$ cat src/rtl/rvfi_trace_monitor.sv
// RVFI retirement trace monitor: stream consistency checks, shadow regfile,
// counters and a show-ahead retire-event FIFO drained over valid/ready.
// Ports: clk_i/rst_n_i; rvfi_* trace inputs; ev_* FIFO head + ev_ready_i;
// sh_raddr_i/sh_rdata_o shadow read; retire_cnt_o, trap_cnt_o, halted_o, err_o.
// Config macro: RVFI_MON_SHADOW_EN builds the 31x32 shadow regfile.
module rvfi_trace_monitor #(
  parameter int ISA_C      = 0,
  parameter int FIFO_DEPTH = 4
) (
  input  logic        clk_i,
  input  logic        rst_n_i,
  input  logic        rvfi_valid_i,
  input  logic [63:0] rvfi_order_i,
  input  logic [31:0] rvfi_insn_i,
  input  logic        rvfi_trap_i,
  input  logic        rvfi_halt_i,
  input  logic        rvfi_intr_i,
  input  logic [31:0] rvfi_pc_rdata_i,
  input  logic [31:0] rvfi_pc_wdata_i,
  input  logic [4:0]  rvfi_rd_addr_i,
  input  logic [31:0] rvfi_rd_wdata_i,
  output logic        ev_valid_o,
  input  logic        ev_ready_i,
  output logic [31:0] ev_pc_o,
  output logic [31:0] ev_insn_o,
  output logic [4:0]  ev_rd_addr_o,
  output logic [31:0] ev_rd_wdata_o,
  input  logic [4:0]  sh_raddr_i,
  output logic [31:0] sh_rdata_o,
  output logic [63:0] retire_cnt_o,
  output logic [31:0] trap_cnt_o,
  output logic        halted_o,
  output logic [5:0]  err_o
);

  localparam int AW = $clog2(FIFO_DEPTH);
  localparam logic [AW:0] DEPTH_C = FIFO_DEPTH[AW:0];

  typedef enum logic [1:0] {
    IDLE,
    RUN,
    HALTED
  } state_t;

  typedef struct packed {
    logic [31:0] pc;
    logic [31:0] insn;
    logic [4:0]  rd;
    logic [31:0] wd;
  } ev_t;

  state_t state_q, state_d;

  logic        acc;
  logic [63:0] exp_order_q;
  logic [31:0] last_pc_q;
  logic [5:0]  err_set;

  ev_t         fifo_q [FIFO_DEPTH];
  ev_t         head;
  logic [AW-1:0] wptr_q, rptr_q;
  logic [AW:0] cnt_q;
  logic        full, push, pop;

  assign acc = rvfi_valid_i && (state_q != HALTED);

  always_comb begin
    state_d = state_q;
    unique case (state_q)
      IDLE: begin
        if (rvfi_valid_i)
          state_d = rvfi_halt_i ? HALTED : RUN;
      end
      RUN: begin
        if (rvfi_valid_i && rvfi_halt_i)
          state_d = HALTED;
      end
      HALTED: state_d = HALTED;
      default: state_d = IDLE;
    endcase
  end

  always_ff @(posedge clk_i or negedge rst_n_i) begin
    if (!rst_n_i) state_q <= IDLE;
    else          state_q <= state_d;
  end

  // Error detection for the current trace beat.
  always_comb begin
    err_set = '0;
    err_set[0] = acc && (rvfi_order_i != exp_order_q);
    err_set[1] = acc && (state_q == RUN) && !rvfi_intr_i
                 && (rvfi_pc_rdata_i != last_pc_q);
    err_set[2] = acc && (rvfi_rd_addr_i == 5'd0)
                 && (rvfi_rd_wdata_i != 32'd0);
    err_set[3] = acc && !rvfi_trap_i
                 && (rvfi_pc_wdata_i[0]
                     || ((ISA_C == 0) && rvfi_pc_wdata_i[1]));
    err_set[4] = rvfi_valid_i && (state_q == HALTED);
    err_set[5] = acc && full && !pop;
  end

  always_ff @(posedge clk_i or negedge rst_n_i) begin
    if (!rst_n_i) begin
      err_o        <= '0;
      exp_order_q  <= '0;
      last_pc_q    <= '0;
      retire_cnt_o <= '0;
      trap_cnt_o   <= '0;
    end else begin
      err_o <= err_o | err_set;
      if (acc) begin
        exp_order_q  <= rvfi_order_i + 64'd1;
        last_pc_q    <= rvfi_pc_wdata_i;
        retire_cnt_o <= retire_cnt_o + 64'd1;
        if (rvfi_trap_i)
          trap_cnt_o <= trap_cnt_o + 32'd1;
      end
    end
  end

  assign halted_o = (state_q == HALTED);

  // Event FIFO; a full FIFO still accepts when the head leaves this cycle.
  assign full       = (cnt_q == DEPTH_C);
  assign ev_valid_o = (cnt_q != '0);
  assign pop        = ev_valid_o && ev_ready_i;
  assign push       = acc && (!full || pop);

  always_ff @(posedge clk_i or negedge rst_n_i) begin
    if (!rst_n_i) begin
      wptr_q <= '0;
      rptr_q <= '0;
      cnt_q  <= '0;
    end else begin
      if (push) wptr_q <= wptr_q + 1'b1;
      if (pop)  rptr_q <= rptr_q + 1'b1;
      if (push && !pop)      cnt_q <= cnt_q + 1'b1;
      else if (pop && !push) cnt_q <= cnt_q - 1'b1;
    end
  end

  always_ff @(posedge clk_i) begin
    if (push) begin
      fifo_q[wptr_q] <= '{
        pc:   rvfi_pc_rdata_i,
        insn: rvfi_insn_i,
        rd:   rvfi_rd_addr_i,
        wd:   rvfi_rd_wdata_i
      };
    end
  end

  // Storage is not reset, so the head is masked to zero while empty.
  assign head          = fifo_q[rptr_q];
  assign ev_pc_o       = ev_valid_o ? head.pc   : '0;
  assign ev_insn_o     = ev_valid_o ? head.insn : '0;
  assign ev_rd_addr_o  = ev_valid_o ? head.rd   : '0;
  assign ev_rd_wdata_o = ev_valid_o ? head.wd   : '0;

`ifdef RVFI_MON_SHADOW_EN
  logic [31:0] sh_q [31:1];

  always_ff @(posedge clk_i or negedge rst_n_i) begin
    if (!rst_n_i) begin
      for (int i = 1; i < 32; i++) sh_q[i] <= '0;
    end else if (acc && !rvfi_trap_i
                 && (rvfi_rd_addr_i != 5'd0)) begin
      sh_q[rvfi_rd_addr_i] <= rvfi_rd_wdata_i;
    end
  end

  assign sh_rdata_o = (sh_raddr_i == 5'd0) ? '0 : sh_q[sh_raddr_i];
`else
  logic unused_sh;
  assign unused_sh  = ^sh_raddr_i;
  assign sh_rdata_o = '0;
`endif

endmodule

$ cat config.mk
export PLATFORM = ihp-sg13g2
export DESIGN_NAME = rvfi_trace_monitor
export DESIGN_NICKNAME = d
export VERILOG_FILES = /design/src/rtl/rvfi_trace_monitor.sv
export SDC_FILE = /design/constraint.sdc
export NUM_CORES = 1
export LEC_CHECK = 0
export BUFFER_PORTS_ARGS = -buffer_cell sg13g2_buf_2
export CORE_MARGIN = 25
export CORE_UTILIZATION = 55
export CTS_CLUSTER_DIAMETER = 80
export DETAILED_ROUTE_END_ITERATION = 16
export GPL_ROUTABILITY_DRIVEN = 0
export PLACE_DENSITY_LB_ADDON = 0.25
export SLEW_MARGIN = 0
export SYNTH_ARGS = -nofsm -noshare
export SYNTH_HDL_FRONTEND = slang
export SYNTH_SLANG_ARGS = --single-unit
$ cat constraint.sdc
create_clock -name clk_i -period 2.3 [get_ports clk_i]
set_input_delay 0.23 -clock clk_i [delete_from_list [all_inputs] [get_ports clk_i]]
set_output_delay 0.23 -clock clk_i [all_outputs]
set_load 0.05 [all_outputs]
==> metrics.txt, run 1 <==
Crit path max-delay family=buffers and inverters; min cycle time layout=between 2 and 2.5 ns; leakage=2557 nW; HPWL Detailed=just under 90000 µm; Filler Cells Inserted=approximately 4300; synthesized area per cell=about 23 µm²; worst setup margin=around 0.30 ns; total negative setup slack=0 ns; CP cell instances=buf_8 > buf_1 > buf_1 > mux4_1 > nor2b_1 > buf_2; largest cells by area after synthesis=dfrbpq_1, mux2_1, mux4_1; Rel. slew slack=between 70 and 80%; dpl cell area=roughly 60000 µm²; I/O pin count=446; Die Ht=about 360 µm; Iter 0 DRT Violations=909; Skew-Pair Late Insertion Delay=between 0.3 and 0.4 ns; max-fanout violation count=1; status=finished, violations left; largest net degree at the start of global routing=17; starting density of the core=55.90%; cell row count=82; Synth Register Bits=~600; DR DRC count=0; reg-to-reg critical path startpoint=retire_cnt_o[0]$_DFFE_PN0P_; clock tree sinks=between 600 and 700; cells after synthesis=approximately 2400; PwrDens=between 600 and 700 nW/µm²; WHS Path Cells=2; CP peak stage delay=roughly 0.36 ns; Area growth syn-to-layout=18.47%; Nets=~3400; Final Cell Area=about 64000 µm²; clk_skew=about 0.0097 ns; post-synth cell types=35; Num CTS Buffers=94; CP Class=flop to primary output; DRT Pass-1 Iters=5; most used cell, CP=buf_1; Cells after DPL=a little over 3000; Reg2Reg Depth=7; CP Buf/Inv Count=4; MaxCap Viol Count=0; reg2reg setup slack=around 0.46 ns; most common cell after layout, fill and taps aside=dfrbpq_1; post-CTS setup buffer count=0; Chip Width=about 360 µm; CTS tree=built; Syn. warnings=1; worst vdd ir=around 0.014 V; vias=19560; hold worst-path end=last_pc_q[16]$_DFFE_PN0P_; GRT Residual Overflow=0; final WL=around 110000 µm; clk slew on worst S/H paths=roughly 0.020 ns; Setup crit start kind=flop; WL/cell=roughly 34 µm; Hold Vio Cnt, Final=0; Clock Path Buffers=3; H-tree depth=4; core area=around 97000 µm²; Final Max Slew Viols=0; initial antenna violation count=0; crit path DAT=between 1.5 and 2 ns; worst slew pin tran=slightly above 0.5 ns; Slowest cell on crit path=dfrbpq_1; Die ar.=132800 µm²; post-synthesis sequential area ratio=between 50% and 60%; largest area contributor in the synthesized netlist=dfrbpq_1; Placement Setup Slack=between 0.4 and 0.5 ns; RSZ-0062 raised after global routing=no; Final setup viols=0; antenna-violating nets left=0; Setup crit end kind=primary output; required time worst endpoint=2.07 ns; fraction of layout cells with a size suffix above 1=about 18%; tap cells=0; GRT Util Overall=a little over a tenth; failing checks=fanout limit; # port buffers=about 410; Hold Crit Class=input port to flop; hold_sp=rvfi_pc_wdata_i[16]; most frequent cells in the layout=dfrbpq_1, buf_2, mux2_1; Synth top area share=55.03%; worst-path maximum fanout=8; r2r endpoint=retire_cnt_o[55]$_DFFE_PN0P_; Mapped Area=54390 µm²; vias in the first global route=roughly 21000; global-route wire length before repair=about 160000 µm; period utilization=87.02%; Via density=roughly 6.1; Fmax achieved=499.6 MHz; Layout Cells excl Fill=around 3200; antenna cell count=0; root buffer cell=buf_16
## cell usage after synthesis (all sizes together)
master and n:
and3 8, tielo 1, nor3 30, mux4 101, dfrbpq 611, xnor2 186, or4 3, and4 13
nand3 55, or2 5, and2 15, nand2 122, a21oi 1, nor4 59, o21ai 73, nor2 34
a221oi 1, buf 324, nand4 57, nor2b 104, nand3b 2, inv 41, or3 2, a21o 2
xor2 75, nand2b 6, mux2 436, tiehi 1
## cells by family (layout without fill, tap and decap cells)
family	Yosys count	after routing	synth area share [%]
compound gates	77	77	1.308
buf+inv	365	770	6.071
flops	611	611	55.03
xor+xnor	261	261	6.965
simple gates	515	515	8.977
mux	537	537	21.62
other cells	2	436	0.02669
## final cells by class
| class | count | area, µm² | area share (%) |
|---|---|---|---|
| Clock buffer | 98 | 4424 | 6.865 |
| Clock inverter | 1 | 7.258 | 0.01126 |
| Inverter | 41 | 223.2 | 0.3464 |
| Multi-Input combinational cell | 1390 | 21150 | 32.82 |
| Sequential cell | 611 | 29930 | 46.45 |
| Tie cell | 436 | 3164 | 4.911 |
| Timing Repair Buffer | 630 | 5536 | 8.591 |
## flip-flops by register name, indices dropped and copies added (netlist names)
name / count
rptr_q: 2
exp_order_q: 64
last_pc_q: 32
fifo_q: 404
err_o: 6
trap_cnt_o: 32
state_q: 2
cnt_q: 3
wptr_q: 2
retire_cnt_o: 64
## stage by stage
| step | power [mW] | util [%] | hold WS (ns) |
|---|---|---|---|
| final | 44.92 | 66.22 | 0.08161 |
| after global routing | 46.61 | 66.22 | 0.001865 |
| after floorplan | 31.88 | - | 0.2589 |
| after global placement | 35.37 | 61.66 | 0.2701 |
| after detailed placement | 35.76 | 61.66 | 0.2727 |
| after CTS | 45.14 | 66.21 | 0.01144 |
## routing by layer
layer	wire length (µm)	vias up	GRT usage, %
Metal2	59590	9304	26.27
Metal1	-	9962	-
Metal4	2021	2	0.04433
Metal3	48290	293	16.75
Metal5	6	-	0
## power breakdown
| group | internal, mW | switching, mW |
|---|---|---|
| registers | 20.4 | 1.64 |
| clock network | 6.15 | 3.15 |
| logic | 6.90 | 6.66 |
| total | 33.5 | 11.5 |
## worst max-delay path by stage
stage                                      from                           end  depth (start not counted)  slack [ns]
floorplan           retire_cnt_o[0]$_DFFE_PN0P_  retire_cnt_o[61]$_DFFE_PN0P_                         11        0.65
global placement                   rvfi_valid_i       fifo_q[0][66]$_DFFE_PP_                          8        0.49
detailed placement  retire_cnt_o[0]$_DFFE_PN0P_  retire_cnt_o[55]$_DFFE_PN0P_                          7        0.46
CTS                        cnt_q[2]$_DFFE_PN0P_                  ev_insn_o[9]                          6        0.08
global route              rptr_q[1]$_DFFE_PN0P_                    ev_pc_o[8]                          6        0.12
finish                    rptr_q[1]$_DFFE_PN0P_                    ev_pc_o[8]                          6        0.30
## timing repair
| item | 4_1_cts | 5_1_grt |
|---|---|---|
| endpoints found under the setup margin | 0 | 2 |
| hold buffers | 0 | 0 |
| gates resized for setup | 0 | 1 |
Note: power is estimated with default switching activity, not from simulation.
==> run 2: changes to the inputs <==
--- a/config.mk
+++ b/config.mk
@@ -7,12 +7,11 @@
 export LEC_CHECK = 0
 export BUFFER_PORTS_ARGS = -buffer_cell sg13g2_buf_2
 export CORE_MARGIN = 25
-export CORE_UTILIZATION = 55
+export CORE_UTILIZATION = 30
 export CTS_CLUSTER_DIAMETER = 80
 export DETAILED_ROUTE_END_ITERATION = 16
 export GPL_ROUTABILITY_DRIVEN = 0
 export PLACE_DENSITY_LB_ADDON = 0.25
-export SLEW_MARGIN = 0
 export SYNTH_ARGS = -nofsm -noshare
 export SYNTH_HDL_FRONTEND = slang
 export SYNTH_SLANG_ARGS = --single-unit
==> run 2 against run 1 <==
Effect of this change:
- the flow still finishes with violations (fanout limit)
- design area up 4.9%
- total power up 4.3%
- clock skew up 0.038 ns
- via count down 2.5%
- critical endpoint is now exp_order_q[48]$_DFFE_PN0P_
- largest power group unchanged
==> metrics.txt, run 2 (same netlist as run 1, synthesis figures left out) <==
worst-path maximum fanout=6 (-2); Area growth syn-to-layout=24.28%; largest registers=fifo_q: 404 flops, exp_order_q: 64 flops, retire_cnt_o: 64 flops; Via density=5.644 (-7.5%); Setup crit end kind=flop; tap cells=0 (unchanged); worst vdd ir=0.01327 V (-7.6%); Hold Vio Cnt, Final=0 (unchanged); clock tree sinks=611 (unchanged); Num CTS Buffers=101 (+7.4%); largest net degree at the start of global routing=17 (unchanged); CP Buf/Inv Count=4 (unchanged); Fmax achieved=514.2 MHz (+2.9%); WL/cell=35.30 µm (+3.0%); Metal4 wire len=771 µm (-62%); MaxCap Viol Count=0 (unchanged); max reg flops=404 (unchanged); failing checks=fanout limit; crit path DAT=2.20 ns (+0.43 ns); PwrDens=692.9 nW/µm² (-0.62%); DR DRC count=0 (unchanged); GRT Residual Overflow=0 (unchanged); period utilization=84.56% (-2.5 points); Slowest cell on crit path=dlygate4sd3_1; WHS Path Cells=2 (unchanged); Layout Cells excl Fill=3380 (+5.4%); Chip Width=475.8 µm (+31%); required time worst endpoint=2.55 ns (+0.48 ns); vias in the first global route=21100 (+0.11%); Reg2Reg Depth=7 (unchanged); core area=180000 µm² (+85%); CP cell instances=dlygate4sd3_1 > buf_2 > nand2_1 > nor3_1 > nand4_1 > buf_1 > nor4_1 > xnor2_1 > dlygate4sd3_1 > o21ai_1; antenna-violating nets left=0 (unchanged); I/O pin count=446 (unchanged); Nets=3556 (+4.2%); r2r endpoint=fifo_q[1][6]$_DFFE_PP_; Crit path max-delay family=buffers and inverters; Skew-Pair Late Insertion Delay=0.38 ns (+0.04 ns); Rel. slew slack=80.15% (+0.68 points); Final Max Slew Viols=0 (unchanged); max-fanout violation count=1 (unchanged); CTS tree=built; hold worst-path end=fifo_q[3][39]$_DFFE_PP_; Die ar.=226400 µm² (+70%); initial antenna violation count=0 (unchanged); hold_sp=rvfi_insn_i[2]; Hold Crit Class=input port to flop; min cycle time layout=1.945 ns (-0.05656 ns); worst slew pin tran=0.4978 ns (-0.01703 ns); antenna cell count=0 (unchanged); DRT Pass-1 Iters=5 (unchanged); starting density of the core=30.21% (-26 points); fraction of layout cells with a size suffix above 1=17.90% (-0.030 points); cell row count=112 (+37%); global-route wire length before repair=171100 µm (+5.4%); most used cell, CP=dlygate4sd3_1; RSZ-0062 raised after global routing=no; vias=19080 (-2.5%); leakage=7532 nW (+190%); Die Ht=475.8 µm (+31%); GRT Util Overall=6.658% (-3.9 points); status=finished, violations left; post-CTS setup buffer count=0 (unchanged); CP Class=input port to flop; HPWL Detailed=93140 µm (+6.9%); Filler Cells Inserted=10910 (+150%); total negative setup slack=0 ns (unchanged); H-tree depth=4 (unchanged); area taken by multi-input logic gates=21140 µm² (about the same); root buffer cell=buf_16; clk_skew=0.04785 ns (+0.03811 ns); DR top layer=Metal5; sequential cell area=29940 µm² (about the same); Clock Path Buffers=3 (unchanged); most common cell after layout, fill and taps aside=dfrbpq_1; final WL=119300 µm (+8.6%); clk slew on worst S/H paths=0.03 ns (about the same); Iter 0 DRT Violations=634 (-30%); CP peak stage delay=0.39 ns (+0.03 ns); Final setup viols=0 (unchanged); Metal3 wire len=56580 µm (+17%); # port buffers=408 (unchanged); most frequent cells in the layout=dfrbpq_1, buf_2, mux2_1; wl on Metal2=61950 µm (+4.0%); Cells after DPL=3119 (+0.35%); reg2reg setup slack=0.42 ns (-0.04 ns); Largest Register=fifo_q; reg-to-reg critical path startpoint=state_q[1]$_DFFE_PN0P_; Setup crit start kind=input port
==> run 2: area by class of cell <==
cell class / count / share of cell area (%)
Sequential cell: 611 / 44.29
Multi-Input combinational cell: 1390 / 31.28
Timing Repair Buffer: 766 / 11.28
Clock buffer: 121 / 7.991
Tie cell: 436 / 4.681
Inverter: 41 / 0.3302
Clock inverter: 15 / 0.1530
==> run 2: timing repair <==
item | 4_1_cts | 5_1_grt
endpoints found under the hold margin | 108 | 125
gates resized for setup | 0 | 4
endpoints found under the setup margin | 0 | 35
hold buffers | 58 | 67
==> run 2: power breakdown <==
| part | total [mW] | switching [mW] | internal [mW] |
|---|---|---|---|
| Sequential | 22.0 | 1.57 | 20.4 |
| Clock | 11.1 | 3.60 | 7.53 |
| Combinational | 13.7 | 6.72 | 7.00 |
| Total | 46.8 | 11.9 | 34.9 |
==> run 2: metal layers <==
| layer | vias up | track usage [%] |
|---|---|---|
| Metal1 | 10280 | - |
| Metal2 | 8716 | 15.13 |
| Metal3 | 78 | 11.77 |
| Metal4 | 4 | 0 |
| Metal5 | - | 0 |
==> run 2: worst max-delay path by stage <==
stage,endpoint,slack [ns],start,cells after the start
5_1_grt,fifo_q[1][24]$_DFFE_PP_,0.0008,state_q[1]$_DFFE_PN0P_,7
3_3_place_gp,fifo_q[2][65]$_DFFE_PP_,0.34,rvfi_valid_i,8
3_5_place_dp,fifo_q[1][6]$_DFFE_PP_,0.32,state_q[1]$_DFFE_PN0P_,7
6_report,exp_order_q[48]$_DFFE_PN0P_,0.36,rvfi_order_i[25],10
4_1_cts,ev_pc_o[19],0.04,rptr_q[0]$_DFFE_PN0P_,5
2_1_floorplan,retire_cnt_o[61]$_DFFE_PN0P_,0.65,retire_cnt_o[0]$_DFFE_PN0P_,11
==> run 2: stage by stage <==
step           setup WS (ns)  power [mW]  area, µm²  hold slack (ns)  util, %
3_3_place_gp          0.3364       35.89      60040           0.2724    33.35
6_report              0.3551       46.83      67600           0.1009    37.54
4_1_cts              0.04365       47.28      66490       0.00002015    36.93
3_5_place_dp          0.3163       35.96      60040           0.2714    33.35
2_1_floorplan         0.6519       31.88      57540           0.2589        -
5_1_grt            0.0008229       48.87      67600         0.003244    37.54
==> run 3: changes to the inputs <==
--- a/config.mk
+++ b/config.mk
@@ -5,6 +5,7 @@
 export SDC_FILE = /design/constraint.sdc
 export NUM_CORES = 1
 export LEC_CHECK = 0
+export ABC_AREA = 1
 export BUFFER_PORTS_ARGS = -buffer_cell sg13g2_buf_2
 export CORE_MARGIN = 25
 export CORE_UTILIZATION = 30
==> constraint.sdc (replaced) <==
create_clock -name clk_i -period 1.73 [get_ports clk_i]
set_input_delay 0.173 -clock clk_i [delete_from_list [all_inputs] [get_ports clk_i]]
set_output_delay 0.173 -clock clk_i [all_outputs]
set_load 0.05 [all_outputs]
==> run 3 against run 2 <==
Effect of this change:
- the flow finishes with violations (fanout limit, setup timing)
- final cell count rose by 48%
- sequential share of layout area decreased by 4.3 points
- utilization rose by 3.9 points
- count of clock-buffer cells in the layout grew 2
- critical endpoint is now trap_cnt_o[30]$_DFFE_PN0P_
- largest power group unchanged
- highest routed layer is now Metal4
==> metrics.txt, run 3 <==
Syn. warnings=1 (unchanged); largest net degree at the start of global routing=17 (unchanged); Via density=5.283 (-6.4%); H-tree depth=4 (unchanged); starting density of the core=30.28% (+0.067 points); I/O pin count=446 (unchanged); Area growth syn-to-layout=37.05%; vias=26380 (+38%); Slowest cell on crit path=dfrbpq_2; Final setup viols=83 (+83); Setup crit end kind=flop; CTS tree=built; clk slew on worst S/H paths=0.03 ns (about the same); Filler Cells Inserted=11140 (+2.0%); Cells after DPL=4625 (+48%); clock tree sinks=611 (unchanged); Rel. slew slack=84.14% (+4.0 points); period utilization=126.1%; CP cell instances=nand3_1 > nor2_2 > and2_1 > buf_1 > nand2_2 > nor2b_2 > nand2_2 > nor2_2 > nand2_2 > nor2b_2 > buf_2 > nand2_2 > nor2_2 > nand2_2 > nor2_2 > nand3_1 > nor2_2 > nand2_2 > nor3_2 > nand2_2 > nor2_2 > nand3_1 > xnor2_1; xor/xnor share of the synthesized area=4.915% (-2.1 points); total power=45.58 mW (-2.7%); largest cells by area after synthesis=dfrbpq_1, o21ai_1, nand2_1; total negative setup slack=-12.48 ns (-12.48 ns); Setup crit start kind=flop; P_int=33.42 mW (-4.4%); Clock power frac=32.8% (+9.0 points); worst slew pin tran=0.3977 ns (-0.1001 ns); RSZ-0062 raised after global routing=yes; root buffer cell=buf_16; worst setup margin=-0.4520 ns (-0.8071 ns); largest registers=fifo_q: 404 flops, exp_order_q: 64 flops, retire_cnt_o: 64 flops; most common cell in the synthesized netlist=dfrbpq_1; Die Ht=476.7 µm (+0.20%); WL/cell=27.56 µm (-22%); crit path DAT=2.41 ns (+0.21 ns); DRT Pass-1 Iters=5 (unchanged); MaxCap Viol Count=0 (unchanged); cell row count=112 (unchanged); Nets=5163 (+45%); largest area contributor in the synthesized netlist=dfrbpq_1; initial antenna violation count=1 (+1); Clock Path Buffers=3 (unchanged); Synth Register Bits=611 (unchanged); Hold Vio Cnt, Final=0 (unchanged); HPWL Detailed=108300 µm (+16%); Chip Width=476.7 µm (+0.20%); status=finished, violations left; Final Max Slew Viols=0 (unchanged); sequential cell area=29960 µm² (about the same); Synth top cells by count=dfrbpq_1, o21ai_1, nand2_1; antenna-violating nets left=0 (unchanged); sequential power share=42.4% (-4.5 points); PwrDens=608.8 nW/µm² (-12%); CP Class=flop to flop; Mapped Area=54630 µm² (+0.45%); most common cell after layout, fill and taps aside=dfrbpq_1; Iter 0 DRT Violations=1106 (+74%); # port buffers=408 (unchanged); max reg flops=404 (unchanged); post-synth cell types=35 (unchanged); antenna cell count=0 (unchanged); Num CTS Buffers=103 (+2.0%); core area=180500 µm² (+0.23%); global-route wire length before repair=205200 µm (+20%); compound-cell area share of the yosys netlist=14.23% (+13 points); area taken by multi-input logic gates=21110 µm² (-0.19%); Synth Flop Type=dfrbpq_1; simple-gate share of the synthesized area=17.80% (+8.8 points); min cycle time layout=approximately 2.2 ns; sw frac=26.67% (+1.3 points); vias in the first global route=28130 (+33%); worst vdd ir=0.03123 V (+140%); Die ar.=227300 µm² (+0.40%); GRT Util Overall=7.717% (+1.1 points); required time worst endpoint=1.96 ns (-0.59 ns); fraction of layout cells with a size suffix above 1=18.85% (+0.95 points); max-fanout violation count=1 (unchanged); leakage=7066 nW (-6.2%); final WL=137600 µm (+15%); CP peak stage delay=0.18 ns (-0.21 ns); most frequent cells in the layout=dfrbpq_1, o21ai_1, nand2_1; Hold Crit Class=input port to flop; multiplexer share of the synthesized area=0.8635% (-21 points); Fmax achieved=458.3 MHz; failing checks=fanout limit, setup timing; Layout Cells excl Fill=4992 (+48%); cells after synthesis=3466 (+46%); DR DRC count=0 (unchanged); main combinational cell family by area after synthesis=simple AND/OR/NAND/NOR gates; Skew-Pair Late Insertion Delay=0.36 ns (-0.02 ns); clk_skew=0.01439 ns (-0.03346 ns); most used cell, CP=nand2_2; Largest Register=fifo_q; post-synthesis sequential area ratio=54.79% (-0.24 points); tap cells=0 (unchanged); switching power=12.16 mW (+2.3%); Synth top area share=54.79% (-0.24 points); synthesized area per cell=15.76 µm² (-31%); Comb pwr share=24.8% (-4.5 points); worst-path maximum fanout=2 (-4); GRT Residual Overflow=0 (unchanged)
[run 3: cell count changes in the layout (fill, tap and decap cells not counted), moves of 112 or more]
cell      delta
a21oi_1    +226
buf_1      +259
buf_4      +112
inv_1      +311
mux2_1     -410
nand2_1    +379
nand2b_1   +204
nand3_1    +113
o21ai_1    +479
[run 3: worst max-delay path: cells and delay by family (launching register included)]
family | cells | cell delay, ns
flops | 1 | 0.18
buf+inv | 2 | 0.18
simple gates | 20 | 1.61
xor+xnor | 1 | 0.11
[run 3: final cells by class]
cell class | count | share of cell area [%]
multi-input cells | 2220 | 28.19
clock buffers | 123 | 7.277
clock inverters | 20 | 0.1745
flip-flops and latches | 611 | 40.01
inverters | 357 | 2.639
tie cells | 436 | 4.226
repair buffers | 1225 | 17.49
[run 3: power groups by stage]
stage / sequential (mW) / combinational [mW] / clock [mW]
final: 19.3 / 11.3 / 14.9
after global placement: 19.5 / 10.2 / 0
after CTS: 19.3 / 11.5 / 15.1
after floorplan: 19.5 / 6.19 / 0
after global routing: 19.3 / 12.3 / 15.7
after detailed placement: 19.5 / 10.2 / 0
[run 3: timing repair]
item | 4_1_cts | 5_1_grt
endpoints found under the hold margin | 275 | 0
setup buffers | 163 | 59
pin swaps | 31 | 39
setup endpoints to repair | 558 | 602
gates resized for setup | 200 | 33
hold buffers | 116 | 0
[run 3: final timing paths]
kind,cells after the start,startpoint,endpoint,slack (ns)
worst max-delay path,23,trap_cnt_o[2]$_DFFE_PN0P_,trap_cnt_o[30]$_DFFE_PN0P_,-0.45
worst min register to register,2,fifo_q[0][10]$_DFFE_PP_,fifo_q[0][10]$_DFFE_PP_,0.28
worst min-delay path,3,rvfi_pc_rdata_i[25],fifo_q[2][94]$_DFFE_PP_,0.09
min in group asynchronous,2,rst_n_i,last_pc_q[5]$_DFFE_PN0P_,0.26
worst max register to register,23,trap_cnt_o[2]$_DFFE_PN0P_,trap_cnt_o[30]$_DFFE_PN0P_,-0.45
max in group asynchronous,4,rst_n_i,retire_cnt_o[25]$_DFFE_PN0P_,1.02
[run 3: cell families (layout without fill, tap and decap cells)]
group	after synthesis	after routing
AND/OR/NAND/NOR	1164	1164
AO/OA/AOI/OAI	845	845
multiplexers	26	26
buffers and inverters	633	1725
other	2	436
flip-flops	611	611
XOR/XNOR	185	185
[run 3: per-stage QoR]
stage | setup WS, ns | hold WS (ns) | cell area, µm² | utilization (%)
2_1_floorplan | -0.5535 | 0.2602 | 58070 | -
3_3_place_gp | -0.5238 | 0.2730 | 65390 | 36.24
3_5_place_dp | -0.4789 | 0.2733 | 65400 | 36.24
4_1_cts | -0.3427 | 0.002964 | 75080 | 41.61
5_1_grt | -0.6637 | 0.002253 | 74870 | 41.49
6_report | -0.4520 | 0.09462 | 74870 | 41.49
[run 3: layer usage]
metal   part of all wire, %  vias to the layer above  GRT usage, %  routed length (µm)
Metal4                 0.94                        0       0.08511                1288
Metal3                   47                      220         13.48               65170
Metal5                    0                        -             0                   0
Metal2                   52                    11780         17.65               71150
Metal1                    -                    14380             -                   -
